`src/rtl/multi_freq_divider_pkg.sv`:
```
// Shared types and defaults for the multi-channel frequency divider.
// Channel output is either a one-cycle terminal pulse or a 50% square wave.
`ifndef BYTE_BITS
`define BYTE_BITS 8
`endif

package multi_freq_divider_pkg;

  typedef enum logic {
    FD_PULSE  = 1'b0,
    FD_SQUARE = 1'b1
  } freq_div_mode_e;

  localparam int FD_CHANNELS = 4;

endpackage

```
`src/rtl/freq_div_channel.sv`:
```
// One divider channel: tc/out are combinational from registered cnt/ldiv/sq (zero latency).
// No backpressure: en is a count event and is never stalled.
`ifndef BYTE_BITS
`define BYTE_BITS 8
`endif

module freq_div_channel
  import multi_freq_divider_pkg::*;
#(
  parameter int DIV_BITS = `BYTE_BITS
) (
  input  logic                clk,
  input  logic                reset,
  input  logic                sync,
  input  logic                en,
  input  logic [DIV_BITS-1:0] div,
  input  logic                mode,
  output logic                out,
  output logic                tc
);

  localparam logic [DIV_BITS-1:0] ONE = DIV_BITS'(1);

  logic [DIV_BITS-1:0] cnt;
  logic [DIV_BITS-1:0] ldiv;
  logic                sq;
  logic                ldiv_zero;
  logic                at_last;
  logic                load;
  freq_div_mode_e      mode_e;

  // ldiv-1 is only meaningful when ldiv is nonzero, so the zero case is masked out.
  assign ldiv_zero = (ldiv == '0);
  assign at_last   = !ldiv_zero && (cnt == ldiv - ONE);
  assign tc        = en && at_last && !sync;
  assign load      = sync || (en && ldiv_zero) || tc;

  assign mode_e = freq_div_mode_e'(mode);
  assign out    = (mode_e == FD_SQUARE) ? sq : tc;

  always_ff @(posedge clk or negedge reset) begin
    if (!reset) begin
      cnt  <= '0;
      ldiv <= '0;
      sq   <= 1'b0;
    end else begin
      if (load) begin
        ldiv <= div;
        cnt  <= '0;
      end else if (en) begin
        cnt <= cnt + ONE;
      end

      if (sync) begin
        sq <= 1'b0;
      end else if (tc) begin
        sq <= ~sq;
      end
    end
  end

endmodule

```
`src/rtl/multi_freq_divider.sv`:
```
// Bank of independent frequency dividers sharing one synchronous restart strobe.
// Zero-latency combinational out/tc; no backpressure, each en bit is a count event.
`ifndef BYTE_BITS
`define BYTE_BITS 8
`endif

module multi_freq_divider
  import multi_freq_divider_pkg::*;
#(
  parameter int CHANNELS = FD_CHANNELS,
  parameter int DIV_BITS = `BYTE_BITS
) (
  input  logic                         clk,
  input  logic                         reset,
  input  logic                         sync,
  input  logic [CHANNELS-1:0]          en,
  input  logic [CHANNELS*DIV_BITS-1:0] div,
  input  logic [CHANNELS-1:0]          mode,
  output logic [CHANNELS-1:0]          out,
  output logic [CHANNELS-1:0]          tc
);

  for (genvar i = 0; i < CHANNELS; i++) begin : g_ch
    freq_div_channel #(
      .DIV_BITS(DIV_BITS)
    ) u_ch (
      .clk  (clk),
      .reset(reset),
      .sync (sync),
      .en   (en[i]),
      .div  (div[i*DIV_BITS +: DIV_BITS]),
      .mode (mode[i]),
      .out  (out[i]),
      .tc   (tc[i])
    );
  end

endmodule
```
`config.mk`:
```
export PLATFORM = asap7
export DESIGN_NAME = multi_freq_divider
export DESIGN_NICKNAME = d
export VERILOG_FILES = /design/src/rtl/multi_freq_divider_pkg.sv /design/src/rtl/freq_div_channel.sv /design/src/rtl/multi_freq_divider.sv
export SDC_FILE = /design/constraint.sdc
export NUM_CORES = 1
export LEC_CHECK = 0
export BUFFER_PORTS_ARGS = -buffer_cell BUFx2_ASAP7_75t_R
export CAP_MARGIN = 10
export CORE_ASPECT_RATIO = 1.2
export CORE_UTILIZATION = 55
export CORNER = TC
export CTS_CLUSTER_SIZE = 40
export DETAILED_ROUTE_END_ITERATION = 12
export PLACE_DENSITY = 0.77
export SYNTH_ARGS = -nofsm -noshare
export SYNTH_HDL_FRONTEND = slang
export SYNTH_SLANG_ARGS = --single-unit
```
`constraint.sdc`:
```
# times in ps, capacitances in fF
create_clock -name clk -period 450 [get_ports clk]
set_input_delay 67.5 -clock clk [delete_from_list [all_inputs] [get_ports clk]]
set_output_delay 67.5 -clock clk [all_outputs]
set_load 2 [all_outputs]
```
=== After elaboration in Yosys (flattened, before gate mapping) ===
Index checks and enable logic that the tools add are counted.

* Add/subtract/negate cells: 8
* $mul: 0
* Divide/modulo/power cells: 0
* $lt $le $gt $ge: 0
* Equal/unequal tests: 4
* Shift-type cells: 0
* Mux-type cells: 20
* Bitwise logic cells: 4
* Reductions and logical operators: 41

{| class="wikitable"
|+ Operator list
! cell !! count
|-
| 8-bit two-way mux || 8
|-
| 8-bit by 1-bit adder with 8-bit output, second input constant || 4
|-
| 8-bit == test || 4
|-
| 8-bit zero test || 4
|-
| 8-bit by 1-bit subtractor with 8-bit output, second input constant || 4
|-
| 1-bit logical AND || 16
|-
| 2-bit nonzero test || 8
|-
| 1-bit two-way mux || 12
|-
| 1-bit logical OR || 8
|-
| 1-bit zero test || 5
|-
| 1-bit NOT || 4
|}

* Register bits: 68
* Bits in latches: 0
* Bits in writable memories: 0
* Memory bits (read-only): 0
* Input bits: 43
* Output and inout port bits: 8
* Word-level logic and storage cells: 89
* Memories kept: 0

=== Longest topological paths before layout ===
Gate-level depths: netlist of run 1.

* Depth in word-level cells: 7
* Mapped depth: 11
* Depth with buffers taken out: 6

=== Modules after synthesis ===
Synthesis of run 1 repeated with hierarchy kept, for this count alone.

* Cells, all modules: 468
* Area, all modules: 69.809 µm²

{| class="wikitable"
|+ By module, submodules not included
! module !! instances !! cells an instance !! area each (µm²) !! seq. area each (µm²)
|-
| freq_div_channel || 4 || 117 || 17.452 || 6.444
|}

=== Worst setup path after synthesis of run 1 ===
No wires, ideal clock.

* Path kind: register to output
* Start point: register g_ch[2].u_ch.ldiv[0]
* End point: output out[2]
* Data arrival time: 343.6 ps
* Required time: 382.5 ps
* Setup slack: 38.9 ps
* Stages on the path, launching flop included: 10
* Path buffers: 3
* Path through: DFFASRHQNx1 > AND4x1 > XNOR2x2 > OR5x1 > OR5x1 > BUFx6f > BUFx6f > NOR2x1 > AO21x1 > BUFx2

* Word-level cells in the longest chain between the ends: 6
* Elaborated cells on any way between the ends: 8
* Classes of those cells: 1 x add/sub; 1 x eq/ne; 1 x mux; 5 x reduce/logical

{| class="wikitable"
|+ RTL lines
! item !! line !! RTL
|-
| start: declaration || freq_div_channel.sv:25 || <nowiki>logic [DIV_BITS-1:0] ldiv;</nowiki>
|-
| start signal: assignment || freq_div_channel.sv:48 || <nowiki>ldiv <= div;</nowiki>
|-
| 8-bit by 1-bit subtractor with 8-bit output or 8-bit zero test (tied branches) || freq_div_channel.sv:34, freq_div_channel.sv:33 ||
|-
| 8-bit == test or 1-bit zero test (tied branches) || freq_div_channel.sv:34 || <nowiki>assign at_last = !ldiv_zero && (cnt == ldiv - ONE);</nowiki>
|-
| 1-bit logical AND (*) || freq_div_channel.sv:34 ||
|-
| 1-bit logical AND (*) (2 in a row) || freq_div_channel.sv:35 || <nowiki>assign tc = en && at_last && !sync;</nowiki>
|-
| 1-bit two-way mux (*) || freq_div_channel.sv:39 || <nowiki>assign out = (mode_e == FD_SQUARE) ? sq : tc;</nowiki>
|-
| end: declaration || multi_freq_divider.sv:19 || <nowiki>output logic [CHANNELS-1:0] out,</nowiki>
|}

Mark *: on every way between the ends. The rest lies on a longest branch, timed or not.

=== Worst setup path after layout of run 1 ===
* Start point: register g_ch[1].u_ch.ldiv[2]
* End point: output out[1]

* Word-level cells in the longest chain between the ends: 6
* Elaborated cells on any way between the ends: 8
* Classes of those cells: 1 x add/sub; 1 x eq/ne; 1 x mux; 5 x reduce/logical

{| class="wikitable"
|+ RTL lines
! item !! line
|-
| start: declaration || freq_div_channel.sv:25
|-
| start signal: assignment || freq_div_channel.sv:48
|-
| 8-bit by 1-bit subtractor with 8-bit output or 8-bit zero test (tied branches) || freq_div_channel.sv:34, freq_div_channel.sv:33
|-
| 8-bit == test or 1-bit zero test (tied branches) || freq_div_channel.sv:34
|-
| 1-bit logical AND (*) || freq_div_channel.sv:34
|-
| 1-bit logical AND (*) (2 in a row) || freq_div_channel.sv:35
|-
| 1-bit two-way mux (*) || freq_div_channel.sv:39
|}

Marked as above.

==> results of run 1 <==
==> through the flow <==
stage | hold slack (ps) | area, um2 | utilization | cells
3_3_place_gp | 74.58 | 73.77 | 0.6183 | 653
5_1_grt | 14.06 | 77.64 | 0.6507 | 690
6_report | 14.62 | 77.64 | 0.6507 | 690
3_5_place_dp | 75.93 | 73.77 | 0.6183 | 653
4_1_cts | 15.25 | 76.11 | 0.6378 | 673
2_1_floorplan | 46.34 | 69.90 | - | 539
==> cell usage in the layout (no fill, tap or decap), types with 2 or more instances in the layout <==
master       synthesis  routed
AND2x2              16      16
AND3x1              41      40
AND4x1              14      11
AND4x2               8      11
AND5x1               4       4
AND5x2               3       3
AO21x1              36      36
AO21x2               3       3
AO221x1              4       4
AOI21x1              4       4
AOI22x1              3       3
BUFx2               16      50
BUFx3                7      26
BUFx4                0       9
BUFx8                0       2
DFFASRHQNx1         68      68
INVx1               48      48
INVx4                0       2
NAND2x1             21      21
NAND2x2              2       2
NAND3x1              4       4
NOR2x1              17      17
NOR3x1               2       2
OA211x2              8       8
OA21x2              13      13
OAI21x1             14      14
OR2x2                9       9
OR3x1               26      26
OR4x1                9       9
OR5x1                4       4
TIEHIx1              1      68
XNOR2x1              3       3
XNOR2x2             30      30
XOR2x2              18      18
==> what timing repair did <==
item	CTS	global route
hold endpoints to repair	0	0
endpoints found under the setup margin	5	5
setup buffers	4	17
pin swaps	1	3
gates resized for setup	4	2
==> sequential cells by signal, summed over array words and instances (netlist names) <==
register        flops
g_ch.u_ch.cnt      32
g_ch.u_ch.ldiv     32
g_ch.u_ch.sq        4
==> how the worst max path moves through the flow <==
stage,from,depth (start not counted),end,slack (ps)
4_1_cts,g_ch[1].u_ch.ldiv[0]$_DFFE_PN0P_,7,out[1],-4
2_1_floorplan,g_ch[2].u_ch.ldiv[0]$_DFFE_PN0P_,9,out[2],39
5_1_grt,g_ch[1].u_ch.ldiv[2]$_DFFE_PN0P_,8,out[1],-4
3_3_place_gp,g_ch[1].u_ch.ldiv[0]$_DFFE_PN0P_,7,out[1],60
6_report,g_ch[1].u_ch.ldiv[2]$_DFFE_PN0P_,8,out[1],7
3_5_place_dp,g_ch[1].u_ch.ldiv[0]$_DFFE_PN0P_,7,out[1],56
==> critical path, stage by stage, from the launching register on <==
cell and delay (ps):
DFFASRHQNx1 77, BUFx3 30, XNOR2x2 31, XNOR2x2 35, AO221x1 30, OR5x1 57
NOR2x1 14, AO21x1 17, BUFx2 20
==> metal layers <==
layer	global-route usage	part of all wire
M2	0.1893	0.36
M3	0.1924	0.53
M4	0.02157	0.086
M5	0.03019	0.027
M6	0	0
M7	0	0
==> power by group <==
group          total [mW]  leakage, nW  internal (mW)  switching [mW]
sequential          0.151         10.8          0.134          0.0164
clock               0.133         2.29         0.0644          0.0687
combinational       0.117         40.4         0.0629          0.0538
total               0.401         53.4          0.262           0.139
==> layout make-up <==
cell class | count | area share
clock buffers | 12 | 0.01897
clock inverters | 4 | 0.004695
repair buffers | 78 | 0.07962
tie cells | 68 | 0.03831
flip-flops and latches | 68 | 0.3320
inverters | 48 | 0.02704
multi-input cells | 324 | 0.4663
well taps | 88 | 0.03305
==> cell families (layout without fill, tap and decap cells) <==
group,Yosys count,after routing,synth area share
xor+xnor,51,51,0.1228
buf+inv,79,142,0.07620
compound gates,90,90,0.1452
simple gates,183,183,0.2702
flops,68,68,0.3849
other cells,1,68,0.0006532
==> reports/qor.yml, run 1 <==
synthCells: 472
cts_sinks: 68
arrival_ps: 376
start_util: 0.5612
max_freq_mhz: 2256
core_area_um2: 119.3
die_w_um: 12.07
fin_skew_ps: 4.875
ys_seq_area_frac: 0.3849
ys.flop_type: "DFFASRHQNx1"
first_pass_iters: 3
powerDensity_nw_per_um2: 5159
clk_path_buf_depth: 2
fin_nets: 640
setup-tns-final_ps: 0
crit_path_end_kind: "primary output"
r2r_slack_ps: 71
routabilityCongestion: 0.5054
cts_max_level: 3
worst_slack_ps: 6.749
clockRootBuffer: "BUFx4"
final_antenna_net_count: 0
viasPerCell: 6.687
synth_area_um2: 66.97
r2r_start: "g_ch[2].u_ch.ldiv[3]$_DFFE_PN0P_"
grt_overflow_total: 0
hpwl_um: 891.5
vdd_ir_drop_max_uv: 1913
max_cap_viol_count: 0
drc: 0
vias: 4614
min-delay-path-class: "input pin to asynchronous set/reset pin"
finalCriticalPeriod_ps: 443.3
slew_violations: 0
cts_hold_buf: 0
status: "completed"
fp.dieH_um: 14.09
drive_gt1_frac: 0.3555
area_growth_pct: 15.94
post_synth_num_cell_types: 42
die_area_um2: 170.0
rsz0062_at_grt: "true"
nFillCells: 641
synth.avg_cell_area_um2: 0.1419
startpoint_type: "flip-flop"
yosysWarningCount: 1
clk-insertion-delay-late_ps: 64
avgRoutedWirePerCell_um: 1.759
m3_wirelength_um: 643
yosys.area.top_type: "DFFASRHQNx1"
synthArstFlopShare: 1.000
numCtsBuffers: 9
finalSetupViolCount: 0
total_power_mw: 0.4005
crit_type: "flip-flop to primary output"
rows: 44
drtIter0Drc: 73
synth_seq_cells: 68
diodes: 0
grt_pass1_vias: 4342
portBuffers: 50
grt_pass1_wl_um: 1994
path_max_fanout: 5
wl_m4_um: 105
r2r-end: "g_ch[2].u_ch.ldiv[7]$_DFFE_PN0P_"
post-route-period-util: 0.9850
ios: 51
synth_top_area_share: 0.3849
grt_start_max_net_pins: 47
cts_tree: "built"
hold_viol: 0
wl_m2_um: 431
pre_cts_ws_ps: 55.80
ys_top_cells_by_area: "DFFASRHQNx1 38%, XNOR2x2 7.2%, AND3x1 5.4%, AO21x1 4.7%, XOR2x2 4.3%"
reg2reg_depth: 7
seq_area_um2: 25.78
multi_input_area_um2: 36.20
path_clk_slew_ps: 24
p_leak_nw: 53.43
post-synth-top-count-cell: "DFFASRHQNx1"
tightest_slew_ps: 118.1
synthTopCellsByCount: "68 x DFFASRHQNx1, 48 x INVx1, 41 x AND3x1"
routed_wl_um: 1214
slew_headroom: 0.6308
cp.required_ps: 383
grt_usage: 0.08920
Note: power is estimated with default switching activity, not from simulation.
==> inputs of run 2 (changes only) <==
--- a/config.mk
+++ b/config.mk
@@ -12,7 +12,8 @@
 export CORNER = TC
 export CTS_CLUSTER_SIZE = 40
 export DETAILED_ROUTE_END_ITERATION = 12
-export PLACE_DENSITY = 0.77
+export PLACE_DENSITY = 0.8
+export REMOVE_ABC_BUFFERS = 1
 export SYNTH_ARGS = -nofsm -noshare
 export SYNTH_HDL_FRONTEND = slang
 export SYNTH_SLANG_ARGS = --single-unit
==> constraint.sdc (replaced) <==
# times in ps, capacitances in fF
create_clock -name clk -period 450 [get_ports clk]
set_input_delay 22.5 -clock clk [delete_from_list [all_inputs] [get_ports clk]]
set_output_delay 22.5 -clock clk [all_outputs]
set_load 2 [all_outputs]
==> run 2 against run 1 <==
Against the previous run:
- via count increased by 5.6%
- cell area increased by 3.3%
- global-route usage increased by 0.47 points
- cell count increased by 5.9%
- routed wire length increased by 4.4%
- first-iteration DRC count increased by 29%
- worst hold slack got worse by 7.4 ps
- sequential power about the same
- clock skew increased by 0.33 ps
- critical path type unchanged
- power increased by 2.4%
- critical endpoint is now out[2]
- core utilization increased by 2.2 points
- count of clock-buffer cells in the layout increased by 2
==> reports/qor.yml, run 2 (synthesized netlist as in run 1, its figures left out) <==
worst_slack_ps: 5.968
startpoint_type: "flip-flop"
finalNonFillerCells: 731
fin_util: 0.6724
critPathSlowestCell: "DFFASRHQNx1"
p_leak_nw: 54.85
grt_overflow_total: 0
cts_tree: "built"
place_area_um2: 73.45
startpoint: "g_ch[2].u_ch.ldiv[2]$_DFFE_PN0P_"
post-route-period-util: 0.9867
cp_slowest_stage_delay_ps: 73
crit_path_end_kind: "primary output"
first_pass_iters: 4
crit_path_cell_trace: "AND4x2 > XNOR2x2 > OR5x1 > OR5x1 > BUFx4f > NOR2x1 > AO21x1 > BUFx2"
die_w_um: 12.07
clockRootBuffer: "BUFx4"
r2r-end: "g_ch[1].u_ch.ldiv[7]$_DFFE_PN0P_"
hold_start: "div[24]"
final_cell_mix: "113 x BUFx2, 68 x DFFASRHQNx1, 68 x TIEHIx1"
clk_path_buf_depth: 2
r2r_slack_ps: 60
grt_start_max_net_pins: 38
cp.required_ps: 428
critical_path.most_common_cell: "OR5x1"
slew_headroom: 0.6126
hold_viol: 0
portBuffers: 50
placed_cells: 650
reg2reg_depth: 6
final_common_cell: "BUFx2"
avgRoutedWirePerCell_um: 1.735
max_cap_viol_count: 0
cts_max_level: 3
fin_skew_ps: 5.201
crit_buf_inv: 2
crit_path_end: "out[2]"
die_area_um2: 170.0
reg_top3: "g_ch.u_ch.cnt x32, g_ch.u_ch.ldiv x32, g_ch.u_ch.sq x4"
drtIter0Drc: 94
start_util: 0.5612
rsz0062_at_grt: "true"
final_antenna_net_count: 0
path_clk_slew_ps: 23
cts_sinks: 68
core_area_um2: 119.3
min-delay-path-class: "input pin to flip-flop"
total_power_mw: 0.4102
hpwl_um: 889.8
routabilityCongestion: 0.5250
postLayoutCellArea_um2: 80.23
numCtsBuffers: 9
fp.dieH_um: 14.09
max_freq_mhz: 2252
fin_nets: 681
ios: 51
diodes: 0
tightest_slew_ps: 124.0
rows: 44
area_growth_pct: 19.81
finalCriticalPeriod_ps: 444.0
slew_violations: 0
viasPerCell: 6.666
grt_usage: 0.09390
vdd_ir_drop_max_uv: 2263
status: "completed"
path_max_fanout: 17
powerDensity_nw_per_um2: 5113
clk-insertion-delay-late_ps: 64
finalSetupViolCount: 0
arrival_ps: 422
grt_pass1_vias: 4560
vias: 4873
routed_wl_um: 1268
r2r_start: "g_ch[1].u_ch.ldiv[0]$_DFFE_PN0P_"
drc: 0
grt_pass1_wl_um: 2093
path_depth: 8
crit_type: "flip-flop to primary output"
drive_gt1_frac: 0.3950
nFillCells: 580
pre_cts_ws_ps: 59.81
path_delay_family: "simple AND/OR/NAND/NOR gates"
## run 2: worst min-delay path: stages
cell    delay [ps]
BUFx2           15
BUFx2           17
OA21x2          15
AO21x1          17
## run 2: timing repair
| item | in CTS | in global routing |
|---|---|---|
| setup buffers | 2 | 1 |
| pin swaps | 0 | 0 |
| setup endpoints to repair | 2 | 2 |
| hold buffers | 62 | 0 |
| gates cloned | 0 | 0 |
| gates resized for setup | 1 | 3 |
| hold endpoints to repair | 63 | 0 |
## run 2: worst min-delay path by stage
stage | cells after the start | slack [ps] | end
2_1_floorplan | 0 | 1 | g_ch[0].u_ch.cnt[0]$_DFFE_PN0P_
3_3_place_gp | 3 | 45 | g_ch[3].u_ch.ldiv[7]$_DFFE_PN0P_
3_5_place_dp | 3 | 45 | g_ch[3].u_ch.ldiv[7]$_DFFE_PN0P_
4_1_cts | 4 | 7 | g_ch[3].u_ch.ldiv[2]$_DFFE_PN0P_
5_1_grt | 4 | 5 | g_ch[3].u_ch.ldiv[0]$_DFFE_PN0P_
6_report | 4 | 7 | g_ch[3].u_ch.ldiv[0]$_DFFE_PN0P_
## run 2: per-stage QoR
| stage | TNS [ps] | hold slack (ps) |
|---|---|---|
| final | 0 | 7.246 |
| after global routing | -4.345 | 4.965 |
| after CTS | 0 | 7.244 |
| after detailed placement | 0 | 45.13 |
| after global placement | 0 | 45.02 |
| after floorplan | 0 | 1.337 |
## run 2: layout make-up
cell class	instances	area, um2	share of cell area
Inverter	48	2.100	0.02617
Multi-Input combinational cell	324	36.09	0.4498
Tap cell	88	2.566	0.03198
Clock buffer	14	1.779	0.02217
Timing Repair Buffer	119	8.806	0.1098
Sequential cell	68	25.78	0.3213
Tie cell	68	2.974	0.03707
Clock inverter	2	0.1458	0.001817
## run 2: routing by layer
layer / vias up / routed length (um) / track usage
M4: 39 / 107 / 0.02366
M6: 0 / 0 / 0
M1: 1884 / - / -
M7: - / 0 / 0
M2: 2703 / 446 / 0.2000
M5: 0 / 33 / 0.02605
M3: 247 / 680 / 0.2056
## run 2: report_power, final
group	switching (mW)	internal, mW	leakage (nW)	total [mW]
Clock	0.0658	0.0749	2.46	0.141
Combinational	0.0529	0.0638	41.6	0.117
Sequential	0.0185	0.134	10.8	0.153
==> inputs of run 3 (changes only) <==
--- a/config.mk
+++ b/config.mk
@@ -10,6 +10,7 @@
 export CORE_ASPECT_RATIO = 1.2
 export CORE_UTILIZATION = 55
 export CORNER = TC
+export CTS_BUF_LIST = BUFx8_ASAP7_75t_R
 export CTS_CLUSTER_SIZE = 40
 export DETAILED_ROUTE_END_ITERATION = 12
 export PLACE_DENSITY = 0.8
==> constraint.sdc (replaced) <==
# times in ps, capacitances in fF
create_clock -name clk -period 467 [get_ports clk]
set_input_delay 23.35 -clock clk [delete_from_list [all_inputs] [get_ports clk]]
set_output_delay 23.35 -clock clk [all_outputs]
set_load 2 [all_outputs]
==> run 3 against run 2 <==
Against the previous run:
- the flow now finishes with violations (hold timing)
- sequential share of layout area is 1.2 points higher
- routed wire length is 3.5% lower
- sequential cell count stayed put
- highest routed layer unchanged
- critical path type unchanged
- setup slack better by 7.4 ps
- die area stayed put
- cell count is 5.6% lower
- critical endpoint is now out[0]
- critical path depth is 1 lower
- combinational power is 10% lower
- global-route usage is 0.24 points lower
- core utilization is 2.4 points lower
- clock power is 4% higher
- first-iteration DRC count is 36% higher
==> reports/qor.yml, run 3 (synthesized netlist as in run 1, its figures left out) <==
startpoint_type: "flip-flop"
grt_overflow_total: 0
path_max_fanout: 14
finalCriticalPeriod_ps: 453.6
post-route-period-util: 0.9713
path_clk_slew_ps: 16
drc: 0
die_area_um2: 170.0
vdd_ir_drop_max_uv: 2327
avgRoutedWirePerCell_um: 1.774
cts_max_level: 3
fp.dieH_um: 14.09
fin_util: 0.6487
max_cap_viol_count: 0
min-delay-path-class: "input pin to asynchronous set/reset pin"
tightest_slew_ps: 195.2
area_growth_pct: 15.59
die_w_um: 12.07
cp.required_ps: 444
grt_start_max_net_pins: 43
crit_type: "flip-flop to primary output"
critPathSlowestCell: "OR5x1"
drive_gt1_frac: 0.3488
routabilityCongestion: 0.5102
cts_sinks: 68
clk-insertion-delay-late_ps: 54
routed_wl_um: 1224
hpwl_um: 896.7
grt_pass1_vias: 4549
crit_buf_inv: 1
path_delay_family: "simple AND/OR/NAND/NOR gates"
first_pass_iters: 4
total_power_mw: 0.4007
placed_cells: 649
p_leak_nw: 52.15
cts_tree: "built"
setup-tns-final_ps: 0
powerDensity_nw_per_um2: 5177
numCtsBuffers: 9
reg_top3: "g_ch.u_ch.cnt x32, g_ch.u_ch.ldiv x32, g_ch.u_ch.sq x4"
whs_ps: -3.209
crit_path_end_kind: "primary output"
clockRootBuffer: "BUFx8"
diodes: 0
slew_violations: 0
clk_path_buf_depth: 2
fin_nets: 640
cts_resized: 0
r2r_start: "g_ch[0].u_ch.ldiv[1]$_DFFE_PN0P_"
wl_m2_um: 414
final_antenna_net_count: 0
r2r-end: "g_ch[0].u_ch.ldiv[4]$_DFFE_PN0P_"
reg2reg_depth: 6
r2r_slack_ps: 65
portBuffers: 50
wl_m4_um: 95
crit_path_end: "out[0]"
ios: 51
final_cell_mix: "75 x BUFx2, 68 x DFFASRHQNx1, 68 x TIEHIx1"
fin_skew_ps: 3.014
startpoint: "g_ch[0].u_ch.ldiv[3]$_DFFE_PN0P_"
cp_slowest_stage_delay_ps: 86
hold_viol: 3
core_area_um2: 119.3
viasPerCell: 6.777
m3_wirelength_um: 673
drtIter0Drc: 128
path_depth: 7
start_util: 0.5612
grt_usage: 0.09151
violations: "hold timing"
final_common_cell: "BUFx2"
crit_path_cell_trace: "AND4x1 > XNOR2x2 > AND2x2 > OR5x1 > OR3x1 > OAI21x1 > BUFx2"
finalSetupViolCount: 0
arrival_ps: 430
slew_headroom: 0.3901
vias: 4676
max_freq_mhz: 2205
status: "complete, but fails checks"
rows: 44
grt_pass1_wl_um: 2033
finalNonFillerCells: 690
rsz0062_at_grt: "false"
-- run 3: worst min-delay path by stage --
stage               cells after the start  slack (ps)  startpoint                               end
finish                                  1          -3       reset  g_ch[1].u_ch.ldiv[6]$_DFFE_PN0P_
CTS                                     3           2     div[30]  g_ch[3].u_ch.ldiv[6]$_DFFE_PN0P_
detailed placement                      3          46     div[31]  g_ch[3].u_ch.ldiv[7]$_DFFE_PN0P_
global route                            3         0.9     div[30]  g_ch[3].u_ch.ldiv[6]$_DFFE_PN0P_
floorplan                               0           2       reset   g_ch[0].u_ch.cnt[0]$_DFFE_PN0P_
global placement                        3          46     div[31]  g_ch[3].u_ch.ldiv[7]$_DFFE_PN0P_
-- run 3: per-stage QoR --
step,setup WS (ps),area [um2]
finish,13.39,77.41
global route,2.933,77.41
CTS,15.52,77.41
detailed placement,71.88,73.37
global placement,76.71,73.37
floorplan,69.04,66.89
-- run 3: layout make-up --
cell class              count  area [um2]
flip-flops and latches     68       25.78
well taps                  88       2.566
fillers                   617       41.92
multi-input cells         324       36.04
repair buffers             78       5.730
inverters                  48       2.100
clock buffers              10       1.750
clock inverters             6      0.4666
tie cells                  68       2.974
-- run 3: per-layer routing --
layer | global-route usage | up-vias | share of wire
M1 | - | 1802 | -
M2 | 0.1795 | 2584 | 0.34
M3 | 0.2089 | 250 | 0.55
M4 | 0.02227 | 40 | 0.078
M5 | 0.03213 | 0 | 0.033
M6 | 0 | 0 | 0
M7 | 0 | - | 0
-- run 3: where the power goes --
group          switching, mW  total [mW]  leakage (nW)  internal [mW]
logic                 0.0487       0.105          38.5         0.0563
clock network         0.0691       0.147          2.90         0.0778
registers             0.0185       0.149          10.8          0.130
total                  0.136       0.401          52.2          0.264
-- run 3: timing repair --
item                                   CTS  global route
endpoints found under the hold margin   25             0
hold buffers                            25             0
setup buffers                            0             0
